### src/rtl/uart_pkg.sv
// Shared UART receive types: FSM state encoding, legal prescale values, parity helper.
package uart_pkg;

  typedef enum logic [2:0] {
    IDLE   = 3'b000,
    START  = 3'b001,
    DATA   = 3'b011,
    PARITY = 3'b010,
    STOP   = 3'b110
  } rx_state_t;

  localparam int PRESCALE_8  = 8;
  localparam int PRESCALE_16 = 16;
  localparam int PRESCALE_32 = 32;

  // Zero-extension to 32 bits leaves the XOR reduction unchanged.
  function automatic logic calc_parity(input logic [31:0] data, input logic par_typ);
    return par_typ ? ^data : ~^data;
  endfunction

endpackage

### src/rtl/uart_rx_sampler.sv
// Per-bit edge counter and sample-point decode; decision at P/2, or P/2+1 with a 3-sample
// majority when UART_RX_MAJORITY_VOTE_EN is defined. No backpressure: free-running while i_run.
module uart_rx_sampler
  import uart_pkg::*;
#(
  parameter int PRESCALE_W = 6
) (
  input  logic                  clk,
  input  logic                  reset,
  input  logic                  i_run,
  input  logic                  i_rx,
  input  logic [PRESCALE_W-1:0] i_prescale,
  output logic                  bit_value,
  output logic                  bit_dec,
  output logic                  bit_done
);

  logic [PRESCALE_W-1:0] r_edge_cnt;
  logic [PRESCALE_W-1:0] w_half;
  logic [PRESCALE_W-1:0] w_last;

  assign w_half   = i_prescale >> 1;
  assign w_last   = i_prescale - PRESCALE_W'(1);
  assign bit_done = i_run && (r_edge_cnt == w_last);

  always_ff @(posedge clk or negedge reset) begin
    if (!reset) begin
      r_edge_cnt <= '0;
    end else if (!i_run || bit_done) begin
      r_edge_cnt <= '0;
    end else begin
      r_edge_cnt <= r_edge_cnt + PRESCALE_W'(1);
    end
  end

`ifdef UART_RX_MAJORITY_VOTE_EN
  // r_hist holds the samples from edge_cnt P/2-1 and P/2 when the decision lands at P/2+1.
  logic [1:0] r_hist;

  always_ff @(posedge clk or negedge reset) begin
    if (!reset) begin
      r_hist <= 2'b11;
    end else begin
      r_hist <= {r_hist[0], i_rx};
    end
  end

  assign bit_dec   = i_run && (r_edge_cnt == w_half + PRESCALE_W'(1));
  assign bit_value = (r_hist[1] & r_hist[0]) | (r_hist[1] & i_rx) | (r_hist[0] & i_rx);
`else
  assign bit_dec   = i_run && (r_edge_cnt == w_half);
  assign bit_value = i_rx;
`endif

endmodule

### src/rtl/uart_rx.sv
// UART receiver (optional UART_RX_MAJORITY_VOTE_EN); result pulses one cycle after the stop decision.
// No backpressure: DATA_VALID/PAR_ERR/STP_ERR are single-cycle pulses, P_DATA holds the last good byte.
module uart_rx
  import uart_pkg::*;
#(
  parameter int DATA_WIDTH = 8,
  parameter int PRESCALE_W = 6
) (
  input  logic                  clk,
  input  logic                  reset,
  input  logic                  RX_IN,
  input  logic [PRESCALE_W-1:0] PRESCALE,
  input  logic                  PAR_EN,
  input  logic                  PAR_TYP,
  output logic [DATA_WIDTH-1:0] P_DATA,
  output logic                  DATA_VALID,
  output logic                  PAR_ERR,
  output logic                  STP_ERR,
  output logic                  Busy
);

  localparam int CNT_W = (DATA_WIDTH > 1) ? $clog2(DATA_WIDTH) : 1;

  rx_state_t             r_state;
  rx_state_t             w_state_nxt;
  logic [PRESCALE_W-1:0] r_prescale;
  logic [PRESCALE_W-1:0] w_prescale_legal;
  logic                  r_par_en;
  logic                  r_par_typ;
  logic                  r_par_bad;
  logic [CNT_W-1:0]      r_bit_cnt;
  logic [DATA_WIDTH-1:0] r_shift;
  logic                  w_bit_value;
  logic                  w_bit_dec;
  logic                  w_bit_done;
  logic                  w_start;
  logic                  w_last_bit;
  logic                  w_frame_end;
  logic                  w_frame_ok;

  assign Busy       = (r_state != IDLE);
  assign w_start    = (r_state == IDLE) && !RX_IN;
  assign w_last_bit = (r_bit_cnt == CNT_W'(DATA_WIDTH - 1));
  assign w_frame_ok = w_bit_value && !r_par_bad;
  assign w_prescale_legal = (PRESCALE == PRESCALE_W'(PRESCALE_16) ||
                             PRESCALE == PRESCALE_W'(PRESCALE_32)) ? PRESCALE
                                                                   : PRESCALE_W'(PRESCALE_8);

  uart_rx_sampler #(
    .PRESCALE_W (PRESCALE_W)
  ) u_sampler (
    .clk        (clk),
    .reset      (reset),
    .i_run      (Busy),
    .i_rx       (RX_IN),
    .i_prescale (r_prescale),
    .bit_value  (w_bit_value),
    .bit_dec    (w_bit_dec),
    .bit_done   (w_bit_done)
  );

  always_ff @(posedge clk or negedge reset) begin
    if (!reset) begin
      r_state <= IDLE;
    end else begin
      r_state <= w_state_nxt;
    end
  end

  always_comb begin
    w_state_nxt = r_state;
    w_frame_end = 1'b0;
    case (r_state)
      IDLE:   if (!RX_IN) w_state_nxt = START;
      START: begin
        if (w_bit_dec && w_bit_value) begin
          w_state_nxt = IDLE;
        end else if (w_bit_done) begin
          w_state_nxt = DATA;
        end
      end
      DATA:   if (w_bit_done && w_last_bit) w_state_nxt = r_par_en ? PARITY : STOP;
      PARITY: if (w_bit_done) w_state_nxt = STOP;
      // Leave at the stop decision so a start bit right after the stop bit is not missed.
      STOP: begin
        if (w_bit_dec) begin
          w_state_nxt = IDLE;
          w_frame_end = 1'b1;
        end
      end
      default: w_state_nxt = IDLE;
    endcase
  end

  always_ff @(posedge clk or negedge reset) begin
    if (!reset) begin
      r_prescale <= PRESCALE_W'(PRESCALE_8);
      r_par_en   <= 1'b0;
      r_par_typ  <= 1'b0;
      r_par_bad  <= 1'b0;
      r_bit_cnt  <= '0;
      r_shift    <= '0;
      P_DATA     <= '0;
      DATA_VALID <= 1'b0;
      PAR_ERR    <= 1'b0;
      STP_ERR    <= 1'b0;
    end else begin
      if (w_start) begin
        r_prescale <= w_prescale_legal;
        r_par_en   <= PAR_EN;
        r_par_typ  <= PAR_TYP;
        r_par_bad  <= 1'b0;
        r_bit_cnt  <= '0;
      end
      if (r_state == DATA && w_bit_dec) begin
        r_shift <= {w_bit_value, r_shift[DATA_WIDTH-1:1]};
      end
      if (r_state == DATA && w_bit_done) begin
        r_bit_cnt <= w_last_bit ? '0 : r_bit_cnt + CNT_W'(1);
      end
      if (r_state == PARITY && w_bit_dec) begin
        r_par_bad <= (w_bit_value != calc_parity(32'(r_shift), r_par_typ));
      end
      DATA_VALID <= w_frame_end && w_frame_ok;
      PAR_ERR    <= w_frame_end && r_par_bad;
      STP_ERR    <= w_frame_end && !w_bit_value;
      if (w_frame_end && w_frame_ok) begin
        P_DATA <= r_shift;
      end
    end
  end

endmodule

### config.mk
export PLATFORM = asap7
export DESIGN_NAME = uart_rx
export DESIGN_NICKNAME = d
export VERILOG_FILES = /design/src/rtl/uart_pkg.sv /design/src/rtl/uart_rx_sampler.sv /design/src/rtl/uart_rx.sv
export SDC_FILE = /design/constraint.sdc
export NUM_CORES = 1
export LEC_CHECK = 0
export BUFFER_PORTS_ARGS = -buffer_cell BUFx2_ASAP7_75t_R
export CORE_MARGIN = 1.2
export CORE_UTILIZATION = 59
export CORNER = TC
export CTS_CLUSTER_SIZE = 24
export DETAILED_ROUTE_END_ITERATION = 16
export PLACE_DENSITY = 0.78
export SETUP_SLACK_MARGIN = 10.0
export SLEW_MARGIN = 5
export SYNTH_ARGS = -nofsm -noshare
export SYNTH_HDL_FRONTEND = slang
export SYNTH_SLANG_ARGS = --single-unit
### constraint.sdc
# times in ps, capacitances in fF
create_clock -name clk -period 430 [get_ports clk]
set_clock_uncertainty 10 [all_clocks]
set_input_delay 21.5 -clock clk [delete_from_list [all_inputs] [get_ports clk]]
set_output_delay 21.5 -clock clk [all_outputs]
set_load 3 [all_outputs]
======== Word-level counts from Yosys, hierarchy flattened ========
Index checks and enable logic that the tools add are counted.
cells by class
  add/sub/neg operators ................... 3
  equal/unequal tests ..................... 15
  multiplexer cells ....................... 18
  reduce and logical (&&, ||, !) cells .... 24
operator list
  operator                                                               number
  32-bit XNOR reduction                                                  1
  32-bit parity                                                          1
  3-bit 2-to-1 mux                                                       10
  3-bit case mux with 5 select lines                                     1
  1-bit logical AND                                                      12
  6-bit 2-to-1 mux                                                       2
  6-bit by 1-bit adder with 6-bit output, second input constant          1
  3-bit by 2-bit equality test with 1-bit output, second input constant  2
  3-bit equality test, second input constant                             2
  6-bit by 5-bit equality test with 1-bit output                         1
  6-bit by 5-bit equality test with 1-bit output, second input constant  1
  6-bit equality test                                                    1
  6-bit equality test, second input constant                             1
  2-bit != test, second input constant                                   3
  6-bit by 1-bit subtractor with 6-bit output, second input constant     1
  1-bit 2-to-1 mux                                                       5
  5-bit AND reduction                                                    1
  2-bit nonzero test                                                     2
  3-bit by 1-bit adder with 3-bit output, second input constant          1
  3-bit by 1-bit equality test with 1-bit output, second input constant  1
  1-bit logical NOT                                                      3
  3-bit logical NOT                                                      1
  3-bit by 2-bit != test with 1-bit output, second input constant        1
  3-bit nonzero test                                                     1
  other kinds (3)                                                        4
storage, ports and cells
  register bits after elaboration ......... 40
  input bits .............................. 11
  output and inout bits ................... 12
  logic and storage cells ................. 72

======== Longest topological paths before layout ========
Gate-level depths: netlist (run 1).
  depth in word-level cells ............... 6
  depth in mapped cells ................... 7
  gate-level depth less buffers ........... 5

======== Modules after synthesis ========
A second synthesis (run 1) with hierarchy kept.
unflattened totals
  cells, all modules ...................... 213
  area, all modules ....................... 31.770 µm²
modules (own cells, without submodules)
  module           times used  cells an instance  area each (µm²)  sequential area each (µm²)
  uart_rx          1           155                23.663           11.751
  uart_rx_sampler  1           58                 8.106            2.274

======== Worst setup path after synthesis (run 1) ========
Ideal clock, no wire load.
  kind .................................... flip-flop to flip-flop
  start ................................... reg u_sampler.r_edge_cnt[2]
  end ..................................... reg P_DATA[2]
  setup time .............................. 25.7 ps
  data arrival time ....................... 275.5 ps
  required time ........................... 394.3 ps
  path slack .............................. 118.8 ps
  stages on the path, launching flop included .. 6
  path buffers ............................ 0
  period minus slack after synthesis ...... 311.2 ps
  cells stage by stage .................... DFFASRHQNx1 XOR2x1 OR5x1 OR5x2 AND2x2 AOI21x1
on the way
  cells in the longest elaborated chain, start to end .. 5
ends and longest elaborated chain
  item                                            RTL line               text
  start: declaration                              uart_rx_sampler.sv:18  logic [PRESCALE_W-1:0] r_edge_cnt;
  start signal: assignment                        uart_rx_sampler.sv:32  r_edge_cnt <= r_edge_cnt + PRESCALE_W'(1);
  6-bit by 5-bit equality test with 1-bit output  uart_rx_sampler.sv:51  assign bit_dec = i_run && (r_edge_cnt == w_half);
  1-bit logical AND                               uart_rx_sampler.sv:51
  1-bit 2-to-1 mux                                uart_rx.sv:86          if (w_bit_dec) begin
  1-bit 2-to-1 mux                                uart_rx.sv:73          case (r_state)
  1-bit logical AND                               uart_rx.sv:127         if (w_frame_end && w_frame_ok) begin
  end signal: assignment                          uart_rx.sv:128         P_DATA <= r_shift;
  end: declaration                                uart_rx.sv:15          output logic [DATA_WIDTH-1:0] P_DATA,
Every way passes these cells.
A chain may end at the register's enable or synchronous reset.

======== Worst setup path after layout (run 1) ========
  start ................................... reg u_sampler.r_edge_cnt[3]
  end ..................................... reg P_DATA[7]
Same word-level chain as after synthesis.

==> results of run 1 <==
state kept, by name (all words and copies together), names as in the netlist:
name / count
r_par_bad: 1
r_bit_cnt: 3
STP_ERR: 1
DATA_VALID: 1
PAR_ERR: 1
r_par_en: 1
r_shift: 8
r_prescale: 3
u_sampler.r_edge_cnt: 6
r_par_typ: 1
r_state: 3
P_DATA: 8
worst max-delay path: stages, from the launching register on:
cell         delay [ps]
DFFASRHQNx1          91
XOR2x2               40
OR5x1                59
OR5x2                75
AND2x2               29
AOI21x1              12
final timing paths:
check | from | endpoint | slack [ps]
hold / removal | RX_IN | r_shift[7] | 4
max in group asynchronous | reset | P_DATA[0] | 310
setup / recovery | u_sampler.r_edge_cnt[3] | P_DATA[7] | 92
setup reg to reg | u_sampler.r_edge_cnt[3] | P_DATA[7] | 92
hold reg to reg | r_shift[0] | P_DATA[0] | 54
min in group asynchronous | reset | r_prescale[4] | 11
where the power goes:
part	leakage (nW)	internal, mW	total [mW]	switching, mW
registers	6.28	0.120	0.163	0.0434
logic	19.0	0.112	0.183	0.0709
clock network	0.801	0.0235	0.0579	0.0345
total	26.1	0.255	0.404	0.149
kinds of logic after synthesis:
group	count (synthesis)
simple gates	67
compound gates	37
buf+inv	28
xor+xnor	24
other cells	1
flops	37
routing by layer:
layer,vias to the layer above,global-route usage (%),part of all wire [%]
M1,740,-,-
M2,1067,16.0,39
M3,82,13.9,48
M4,17,2.37,8.7
M5,0,2.33,3.5
M6,0,0,0
M7,-,0,0
metrics by stage:
step,utilization [%],area (µm²)
floorplan,-,31.3
global placement,71.2,33.7
detailed placement,71.2,33.7
CTS,75.2,35.6
global route,75.2,35.6
finish,75.2,35.6
timing repair:
action | CTS | global route
hold endpoints to repair | 44 | 0
resized for setup | 0 | 0
hold buffers | 16 | 0
final cells by class:
class                   instances  share of cell area (%)
repair buffers                 38                    7.78
multi-input cells             128                    39.6
well taps                      50                    4.09
tie cells                      37                    4.54
clock buffers                   6                    1.60
clock inverters                 2                   0.409
flip-flops and latches         37                    39.4
inverters                      21                    2.58
cells in the final DEF, fill, tap and decap left out:
cell | Yosys | final
OR5x1 | 1 | 1
INVx1 | 21 | 21
BUFx2 | 5 | 43
AND2x2 | 22 | 22
OR2x2 | 5 | 5
OAI22x1 | 1 | 1
AOI211x1 | 2 | 2
NOR2x1 | 10 | 10
AO21x1 | 8 | 8
DFFASRHQNx1 | 37 | 37
OR4x1 | 5 | 5
XNOR2x2 | 18 | 18
OA211x2 | 1 | 1
OR3x1 | 6 | 6
OAI21x1 | 4 | 4
OR5x2 | 1 | 1
AND3x1 | 7 | 7
AO22x1 | 1 | 1
AND4x1 | 3 | 3
BUFx10 | 0 | 1
OA21x2 | 3 | 3
NAND2x1 | 7 | 7
TIEHIx1 | 1 | 37
AOI21x1 | 16 | 16
XOR2x2 | 5 | 5
XOR2x1 | 1 | 1
AO32x1 | 1 | 1
INVx3 | 0 | 2
==> metrics.cfg, run 1 <==
[outcome]
status=finished, final reports clean

[worst_setup_path]
critPathRequiredTime_ps=455
cp.arrival_ps=363
startpoint_type=flip-flop
crit_path_max_fanout=8
end_kind=flip-flop
path_class=reg2reg
r2r_cells=5

[clock_network]
root_buffer=BUFx2
htree_levels=2
cts_sinks=37
clk_pin_slew_ps=36
postCtsSetupRepairBufs=0
clockBufferDepth=2
clk-insertion-delay-late_ps=54
cts_buffers=5
cts_tree=done

[die]
start_util_pct=62.7
ios=23
die_height_um=9.49
die_area_um2=90.1
num_rows=25
design.core.area_um2=47.4
die_w_um=9.49

[timing]
max_freq_ghz=2.96
finalWorstSetupSlack_ps=91.6
rsz0062_at_grt=false
slew_headroom_pct=72.1
fin_crit_sh_pct=78.7
setup_viol_count_final=0
fin_hold_ws_ps=3.57
tns_ps=0
worst_pin_slew_ps=89.2
period_minus_slack_ps=338
slew_violations=0
hold_violations=0

[synthesis]
yosysWarnings=1
synth_top_area_share_pct=47.2
synth-compound-area-share_pct=14.1
synth_cell_types=28
async_flop_share_pct=100
syn-cell-area_um2=29.7
synth_xor_area_share_pct=13.0
synth_common_cells=37 x DFFASRHQNx1, 22 x AND2x2, 21 x INVx1
synth-main-ff-cell=DFFASRHQNx1
ys_seq_elements=37
yosysTopAreaCell=DFFASRHQNx1
synth_most_common_cell=DFFASRHQNx1
synthAdderAreaFrac_pct=0
synth.avg_cell_area_um2=0.153
synth_comb_area_leader=simple AND/OR/NAND/NOR gates
synthesis.instances=194
synth_simple_gate_area_share_pct=20.4
yosysSeqAreaShare_pct=47.2
synthTopCellsByArea=DFFASRHQNx1 47%, XNOR2x2 9.7%, AND2x2 6.5%

[pwr]
p_leak_nw=26.1
p_per_area_nw_per_um2=11300
ir_drop_v=0.00310
power_uw=404

[detailed_routing]
wl_m2_um=189
wl_m3_um=235
wl_um=485
routed-wl-m4_um=42
drc_errors=0
vias=1906
first_iter_violations=52
routed_via_density=5.97
drt_first_pass_iters=2
postRouteAntennaNets=0
avgRoutedWirePerCell_um=1.52

[grt]
grt_pass1_wl_um=809
grt_util_all_layers_pct=7.08
gr-total-overflow=0
grt_pass1_vias=1751
grt_max_degree=21

[placement]
placedCellCount=295
dp.final_hpwl_um=345
io_buffers=22
gp_congestion=0.529
pre_cts_ws_ps=95.2

[cells_and_area]
fin_nets=279
diodes=0
multiInputGateArea_um2=14.1
syn2layout_area_growth_pct=19.9
fillers=251
seqCellArea_um2=14.0
layout-drive-gt1-share_pct=37.5
stdcell_count=319

[min_path]
min_path_type=in2reg
hold_depth=3

[run]
max_cap_violations=0

(Power assumes the default switching activity.)
==> inputs of run 2 (changes only) <==
==> constraint.sdc (replaced) <==
# times in ps, capacitances in fF
create_clock -name clk -period 345 [get_ports clk]
set_clock_uncertainty 10 [all_clocks]
set_input_delay 17.25 -clock clk [delete_from_list [all_inputs] [get_ports clk]]
set_output_delay 17.25 -clock clk [all_outputs]
set_load 3 [all_outputs]
==> run 2 against run 1 <==
Effect of this change:
- flip-flop and latch count unchanged
- largest power group unchanged
- die area unchanged
- hold slack worse by 2.2 ps
- critical endpoint is now P_DATA[5]
- largest cell class unchanged
- total power up 31%
- count of clock-buffer cells in the layout up 2
- fmax up 7.8%
- design area up 2.9%
- highest routed layer unchanged
- global-route usage up 0.43 points
==> metrics.cfg, run 2 (synthesis results as in run 1) <==
[outcome]
status=finished, final reports clean  ; unchanged

[die]
die_w_um=9.49  ; unchanged
num_rows=25  ; unchanged
die_area_um2=90.1  ; unchanged
start_util_pct=62.7  ; unchanged
ios=23  ; unchanged
die_height_um=9.49  ; unchanged
design.core.area_um2=47.4  ; unchanged

[worst_setup_path]
r2r_setup_slack_ps=31  ; was 92 ps
path_class=reg2reg  ; unchanged
crit_path_max_fanout=8  ; unchanged
cp.arrival_ps=337  ; was 363 ps
startpoint_type=flip-flop  ; unchanged
rr_endpoint=P_DATA[5]  ; was P_DATA[7]
end_kind=flip-flop  ; unchanged
rr_startpoint=u_sampler.r_edge_cnt[2]  ; was u_sampler.r_edge_cnt[3]
critPathRequiredTime_ps=368  ; was 455 ps
r2r_cells=5  ; unchanged

[grt]
grt_pass1_wl_um=849  ; was 809 µm
grt_pass1_vias=1761  ; was 1751
gr-total-overflow=0  ; unchanged
grt_max_degree=37  ; was 21
grt_util_all_layers_pct=7.51  ; was 7.08%

[detailed_routing]
wl_m2_um=202  ; was 189 µm
postRouteAntennaNets=0  ; unchanged
avgRoutedWirePerCell_um=1.52  ; about the same
wl_m3_um=244  ; was 235 µm
wl_um=500  ; was 485 µm
vias=1914  ; was 1906
routed_via_density=5.80  ; was 5.97
drc_errors=0  ; unchanged
drt_first_pass_iters=3  ; was 2
routed-wl-m4_um=39  ; was 42 µm
first_iter_violations=54  ; was 52

[timing]
tns_ps=0  ; unchanged
hold_violations=0  ; unchanged
worst_pin_slew_ps=155  ; was 89.2 ps
slew_violations=0  ; unchanged
setup_viol_count_final=0  ; unchanged
max_freq_ghz=3.19  ; was 2.96 GHz
period_minus_slack_ps=314  ; was 338 ps
slew_headroom_pct=51.5  ; was 72.1%
fin_crit_sh_pct=91.0  ; was 78.7%
rsz0062_at_grt=false  ; unchanged

[placement]
io_buffers=22  ; unchanged
gp_congestion=0.521  ; was 0.529
dp.final_hpwl_um=363  ; was 345 µm

[cells_and_area]
reg.largest.list=P_DATA: 8 flops, r_shift: 8 flops, u_sampler.r_edge_cnt: 6 flops  ; unchanged
diodes=0  ; unchanged
layout-drive-gt1-share_pct=40.0  ; was 37.5%
syn2layout_area_growth_pct=23.4  ; was 19.9%
fin_nets=290  ; was 279
most-common-layout-cells=48 x BUFx2, 37 x DFFASRHQNx1, 37 x TIEHIx1, 22 x AND2x2, 21 x INVx1  ; was 43 x BUFx2, 37 x DFFASRHQNx1, 37 x TIEHIx1, 22 x AND2x2, 21 x INVx1
final_common_cell=BUFx2  ; unchanged

[clock_network]
cts_tree=done  ; unchanged
clockBufferDepth=2  ; unchanged
cts_sinks=37  ; unchanged
clk_pin_slew_ps=34  ; was 36 ps
root_buffer=BUFx2  ; unchanged
cts_buffers=5  ; unchanged
clk-insertion-delay-late_ps=53  ; was 54 ps
htree_levels=2  ; unchanged

[pwr]
p_leak_nw=27.9  ; was 26.1 nW
p_per_area_nw_per_um2=14400  ; was 11300 nW/µm²
ir_drop_v=0.00478  ; was 0.00310 V
power_uw=527  ; was 404 µW

[min_path]
min_path_type=in2async  ; was in2reg

[run]
max_cap_violations=0  ; unchanged

## run 2: area by class of cell
cell class	instances	area, µm²
Fill cell	249	10.7
Inverter	21	0.919
Multi-Input combinational cell	128	14.1
Timing Repair Buffer	49	3.67
Sequential cell	37	14.0
Tap cell	50	1.46
Tie cell	37	1.62
Clock buffer	8	0.846
## run 2: where the power goes
part | leakage (nW) | switching (mW) | internal, mW
registers | 6.28 | 0.0460 | 0.149
clock network | 1.02 | 0.0410 | 0.0417
logic | 20.6 | 0.0999 | 0.149
total | 27.9 | 0.187 | 0.341
## run 2: timing repair
action / 4_1_cts / 5_1_grt
resized for setup: 0 / 0
hold endpoints to repair: 44 / 1
hold buffers: 19 / 1
setup buffers: 0 / 0
## run 2: how the worst max path moves through the flow
stage | to | start | depth (start not counted)
after CTS | P_DATA[5] | u_sampler.r_edge_cnt[2] | 5
after global placement | P_DATA[5] | u_sampler.r_edge_cnt[2] | 5
after global routing | P_DATA[5] | u_sampler.r_edge_cnt[2] | 5
after detailed placement | P_DATA[5] | u_sampler.r_edge_cnt[2] | 5
final | P_DATA[5] | u_sampler.r_edge_cnt[2] | 5
after floorplan | P_DATA[2] | u_sampler.r_edge_cnt[2] | 5
## run 2: metal layers
| metal | part of all wire (%) | global-route usage [%] |
|---|---|---|
| M2 | 40 | 17.9 |
| M5 | 2.6 | 1.99 |
| M3 | 49 | 14.2 |
| M6 | 0 | 0 |
| M7 | 0 | 0 |
| M4 | 7.8 | 2.60 |
## run 2: through the flow
step                hold WS, ps  setup slack [ps]  utilization (%)  instances  area (µm²)
floorplan                 -19.4              33.8                -        230        31.3
global placement           32.0              39.4             72.5        302        34.4
detailed placement         32.1              33.7             72.5        302        34.4
CTS                       0.444              31.4             77.2        329        36.6
global route              0.975              24.3             77.4        330        36.7
finish                     1.38              31.0             77.4        330        36.7
## run 2: worst max-delay path, cell delays in order (launching register included)
cell         delay, ps
DFFASRHQNx1         84
XOR2x1              35
OR5x1               53
OR5x2               71
AND2x2              29
AOI21x1             13
==> inputs of run 3 (changes only) <==
--- a/config.mk
+++ b/config.mk
@@ -6,6 +6,7 @@
 export NUM_CORES = 1
 export LEC_CHECK = 0
 export BUFFER_PORTS_ARGS = -buffer_cell BUFx2_ASAP7_75t_R
+export CAP_MARGIN = 30
 export CORE_MARGIN = 1.2
 export CORE_UTILIZATION = 59
 export CORNER = TC
@@ -16,4 +17,6 @@
 export SLEW_MARGIN = 5
 export SYNTH_ARGS = -nofsm -noshare
 export SYNTH_HDL_FRONTEND = slang
+export SYNTH_HIERARCHICAL = 1
+export SYNTH_MINIMUM_KEEP_SIZE = 0
 export SYNTH_SLANG_ARGS = --single-unit
==> run 3 against run 2 <==
Effect of this change:
- the flow now finishes with violations (negative setup slack)
- largest cell class unchanged
- total power shrank 22%
- clock power is essentially flat
- cell count is 11% higher
- area after synthesis grew 7.0%
- die area grew 5.2%
- synthesized cell count is 9.8% higher
- design area grew 9.7%
- fmax shrank 10%
- via count is 9.7% higher
- core utilization up 1.3 points
- setup slack worse by 35 ps
- register-to-register slack got worse by 35 ps
==> metrics.cfg, run 3 <==
[timing]
slew_headroom_pct=50.3  ; was 51.5%
max_freq_ghz=2.86  ; was 3.19 GHz
hold_violations=0  ; unchanged
slew_violations=0  ; unchanged
tns_ps=-4.36  ; was 0 ps
worst_pin_slew_ps=159  ; was 155 ps
setup_viol_count_final=1  ; was 0
fin_crit_sh_pct=101  ; was 91.0%
finalWorstSetupSlack_ps=-4.36  ; was 31.0 ps
rsz0062_at_grt=true  ; was false
period_minus_slack_ps=349  ; was 314 ps

[pwr]
ir_drop_v=0.00325  ; was 0.00478 V
p_per_area_nw_per_um2=10300  ; was 14400 nW/µm²
p_leak_nw=34.1  ; was 27.9 nW
power_uw=414  ; was 527 µW

[clock_network]
cts_sinks=37  ; unchanged
cts_buffers=5  ; unchanged
htree_levels=2  ; unchanged
clk_pin_slew_ps=38  ; was 34 ps
root_buffer=BUFx2  ; unchanged
clockBufferDepth=2  ; unchanged
cts_tree=done  ; unchanged
clk-insertion-delay-late_ps=55  ; was 53 ps

[detailed_routing]
wl_m3_um=300  ; was 244 µm
vias=2100  ; was 1914
wl_m2_um=182  ; was 202 µm
drc_errors=0  ; unchanged
postRouteAntennaNets=0  ; unchanged
avgRoutedWirePerCell_um=1.46  ; was 1.52 µm
routed-wl-m4_um=42  ; was 39 µm
wl_um=535  ; was 500 µm
routed_via_density=5.74  ; was 5.80
drt_first_pass_iters=3  ; unchanged
first_iter_violations=71  ; was 54

[synthesis]
syn-cell-area_um2=31.8  ; was 29.7 µm²
synthesis.instances=213  ; was 194
ys_seq_elements=37  ; unchanged
yosysTopAreaCell=DFFASRHQNx1  ; unchanged
synth_xor_area_share_pct=9.73  ; was 13.0%
synth_common_cells=37 x DFFASRHQNx1, 25 x INVx1, 14 x OA21x2  ; was 37 x DFFASRHQNx1, 22 x AND2x2, 21 x INVx1
synthTopCellsByArea=DFFASRHQNx1 44%, OA21x2 4.5%, XNOR2x2 4.0%  ; was DFFASRHQNx1 47%, XNOR2x2 9.7%, AND2x2 6.5%
async_flop_share_pct=100  ; unchanged
synth-main-ff-cell=DFFASRHQNx1  ; unchanged
synth_simple_gate_area_share_pct=20.1  ; was 20.4%
synth_top_area_share_pct=44.1  ; was 47.2%
synthAdderAreaFrac_pct=0  ; unchanged
yosysSeqAreaShare_pct=44.1  ; was 47.2%
yosysWarnings=33  ; was 1
synth_most_common_cell=DFFASRHQNx1  ; unchanged
synth_comb_area_leader=simple AND/OR/NAND/NOR gates  ; unchanged
synth-compound-area-share_pct=16.4  ; was 14.1%
synth_cell_types=38  ; was 28
synth.avg_cell_area_um2=0.149  ; was 0.153 µm²

[worst_setup_path]
end_kind=flip-flop  ; unchanged
path_class=reg2reg  ; unchanged
startpoint_type=flip-flop  ; unchanged
cp.arrival_ps=379  ; was 337 ps
crit_path_max_fanout=4  ; was 8
critPathRequiredTime_ps=374  ; was 368 ps

[die]
die_w_um=9.74  ; was 9.49 µm
ios=23  ; unchanged
design.core.area_um2=51.2  ; was 47.4 µm²
start_util_pct=62.1  ; was 62.7%
die_area_um2=94.8  ; was 90.1 µm²
num_rows=26  ; was 25
die_height_um=9.74  ; was 9.49 µm

[cells_and_area]
layout-drive-gt1-share_pct=43.6  ; was 40.0%
reg.largest.list=P_DATA: 8 flops, r_shift: 8 flops, u_sampler/r_edge_cnt: 6 flops  ; was P_DATA: 8 flops, r_shift: 8 flops, u_sampler.r_edge_cnt: 6 flops
syn2layout_area_growth_pct=26.6  ; was 23.4%
most-common-layout-cells=45 x BUFx2, 37 x DFFASRHQNx1, 37 x TIEHIx1, 21 x INVx1, 19 x BUFx3  ; was 48 x BUFx2, 37 x DFFASRHQNx1, 37 x TIEHIx1, 22 x AND2x2, 21 x INVx1
diodes=0  ; unchanged
fillers=247  ; was 249
final_common_cell=BUFx2  ; unchanged
stdcell_count=366  ; was 330
fin_nets=324  ; was 290

[grt]
grt_max_degree=37  ; unchanged
grt_pass1_wl_um=893  ; was 849 µm
gr-total-overflow=0  ; unchanged
grt_util_all_layers_pct=7.14  ; was 7.51%
grt_pass1_vias=2037  ; was 1761

[outcome]
status=complete, but fails checks  ; was finished, final reports clean
violations=negative setup slack

[placement]
gp_congestion=0.545  ; was 0.521
dp.final_hpwl_um=380  ; was 363 µm
placedCellCount=332  ; was 302
io_buffers=22  ; unchanged

[min_path]
min_path_type=in2reg  ; was in2async

[run]
max_cap_violations=0  ; unchanged

-- run 3: layer usage --
metal	global-route usage [%]	share of wire (%)	vias to the layer above
M7	0	0	-
M6	0	0	0
M5	1.74	1.5	0
M4	2.39	7.9	10
M3	16.4	56	98
M2	13.7	34	1148
M1	-	-	844
-- run 3: worst paths after layout --
path | end | cells after the start | startpoint | slack (ps)
min in group asynchronous | r_prescale[3] | 6 | reset | 14
setup reg to reg | r_bit_cnt[1] | 11 | r_prescale[5] | -4
hold reg to reg | PAR_ERR | 1 | r_par_bad | 52
hold / removal | r_par_typ | 4 | PAR_TYP | 3
setup / recovery | r_bit_cnt[1] | 11 | r_prescale[5] | -4
max in group asynchronous | r_shift[7] | 6 | reset | 229
-- run 3: final cells by class --
class	instances	area, µm²	area share [%]
Clock buffer	7	0.744	1.85
Inverter	26	1.25	3.12
Multi-Input combinational cell	130	15.0	37.4
Sequential cell	37	14.0	34.9
Clock inverter	1	0.102	0.254
Tap cell	52	1.52	3.77
Timing Repair Buffer	65	5.45	13.6
Tie cell	48	2.10	5.22
-- run 3: per-stage QoR --
step	instance area [µm²]	hold slack, ps	utilization, %	setup WS [ps]
2_1_floorplan	34.1	-19.4	-	-18.5
3_3_place_gp	36.9	32.9	72.2	3.20
3_5_place_dp	36.9	33.1	72.2	-1.94
4_1_cts	39.5	2.27	77.2	-3.59
5_1_grt	40.2	0.270	78.6	-12.2
6_report	40.2	2.98	78.6	-4.36
-- run 3: power by group --
part           internal (mW)  switching, mW  total (mW)
Clock                 0.0384         0.0445      0.0829
Sequential             0.113         0.0165       0.130
Combinational          0.102         0.0987       0.201
Total                  0.254          0.160       0.414
-- run 3: repair_timing --
item / 4_1_cts / 5_1_grt
setup buffers: 3 / 4
resized for setup: 6 / 8
hold buffers: 18 / 0
gates cloned: 1 / 1
pin swaps: 5 / 11
endpoints found under the hold margin: 42 / 0
setup endpoints to repair: 18 / 13
-- run 3: cell families (layout without fill, tap and decap cells) --
logic type,count (synthesis),in the layout
other cells,3,48
compound gates,45,45
buf+inv,43,99
flops,37,37
xor+xnor,19,19
simple gates,66,66
-- run 3: critical path: stages (launching register included) --
cell	delay, ps
DFFASRHQNx1	67
INVx2	14
BUFx6f	18
XOR2x2	28
OR4x1	38
OA21x2	19
AO211x2	26
INVx2	9
AND4x2	41
AND2x2	24
OA21x2	20
OR2x2	17
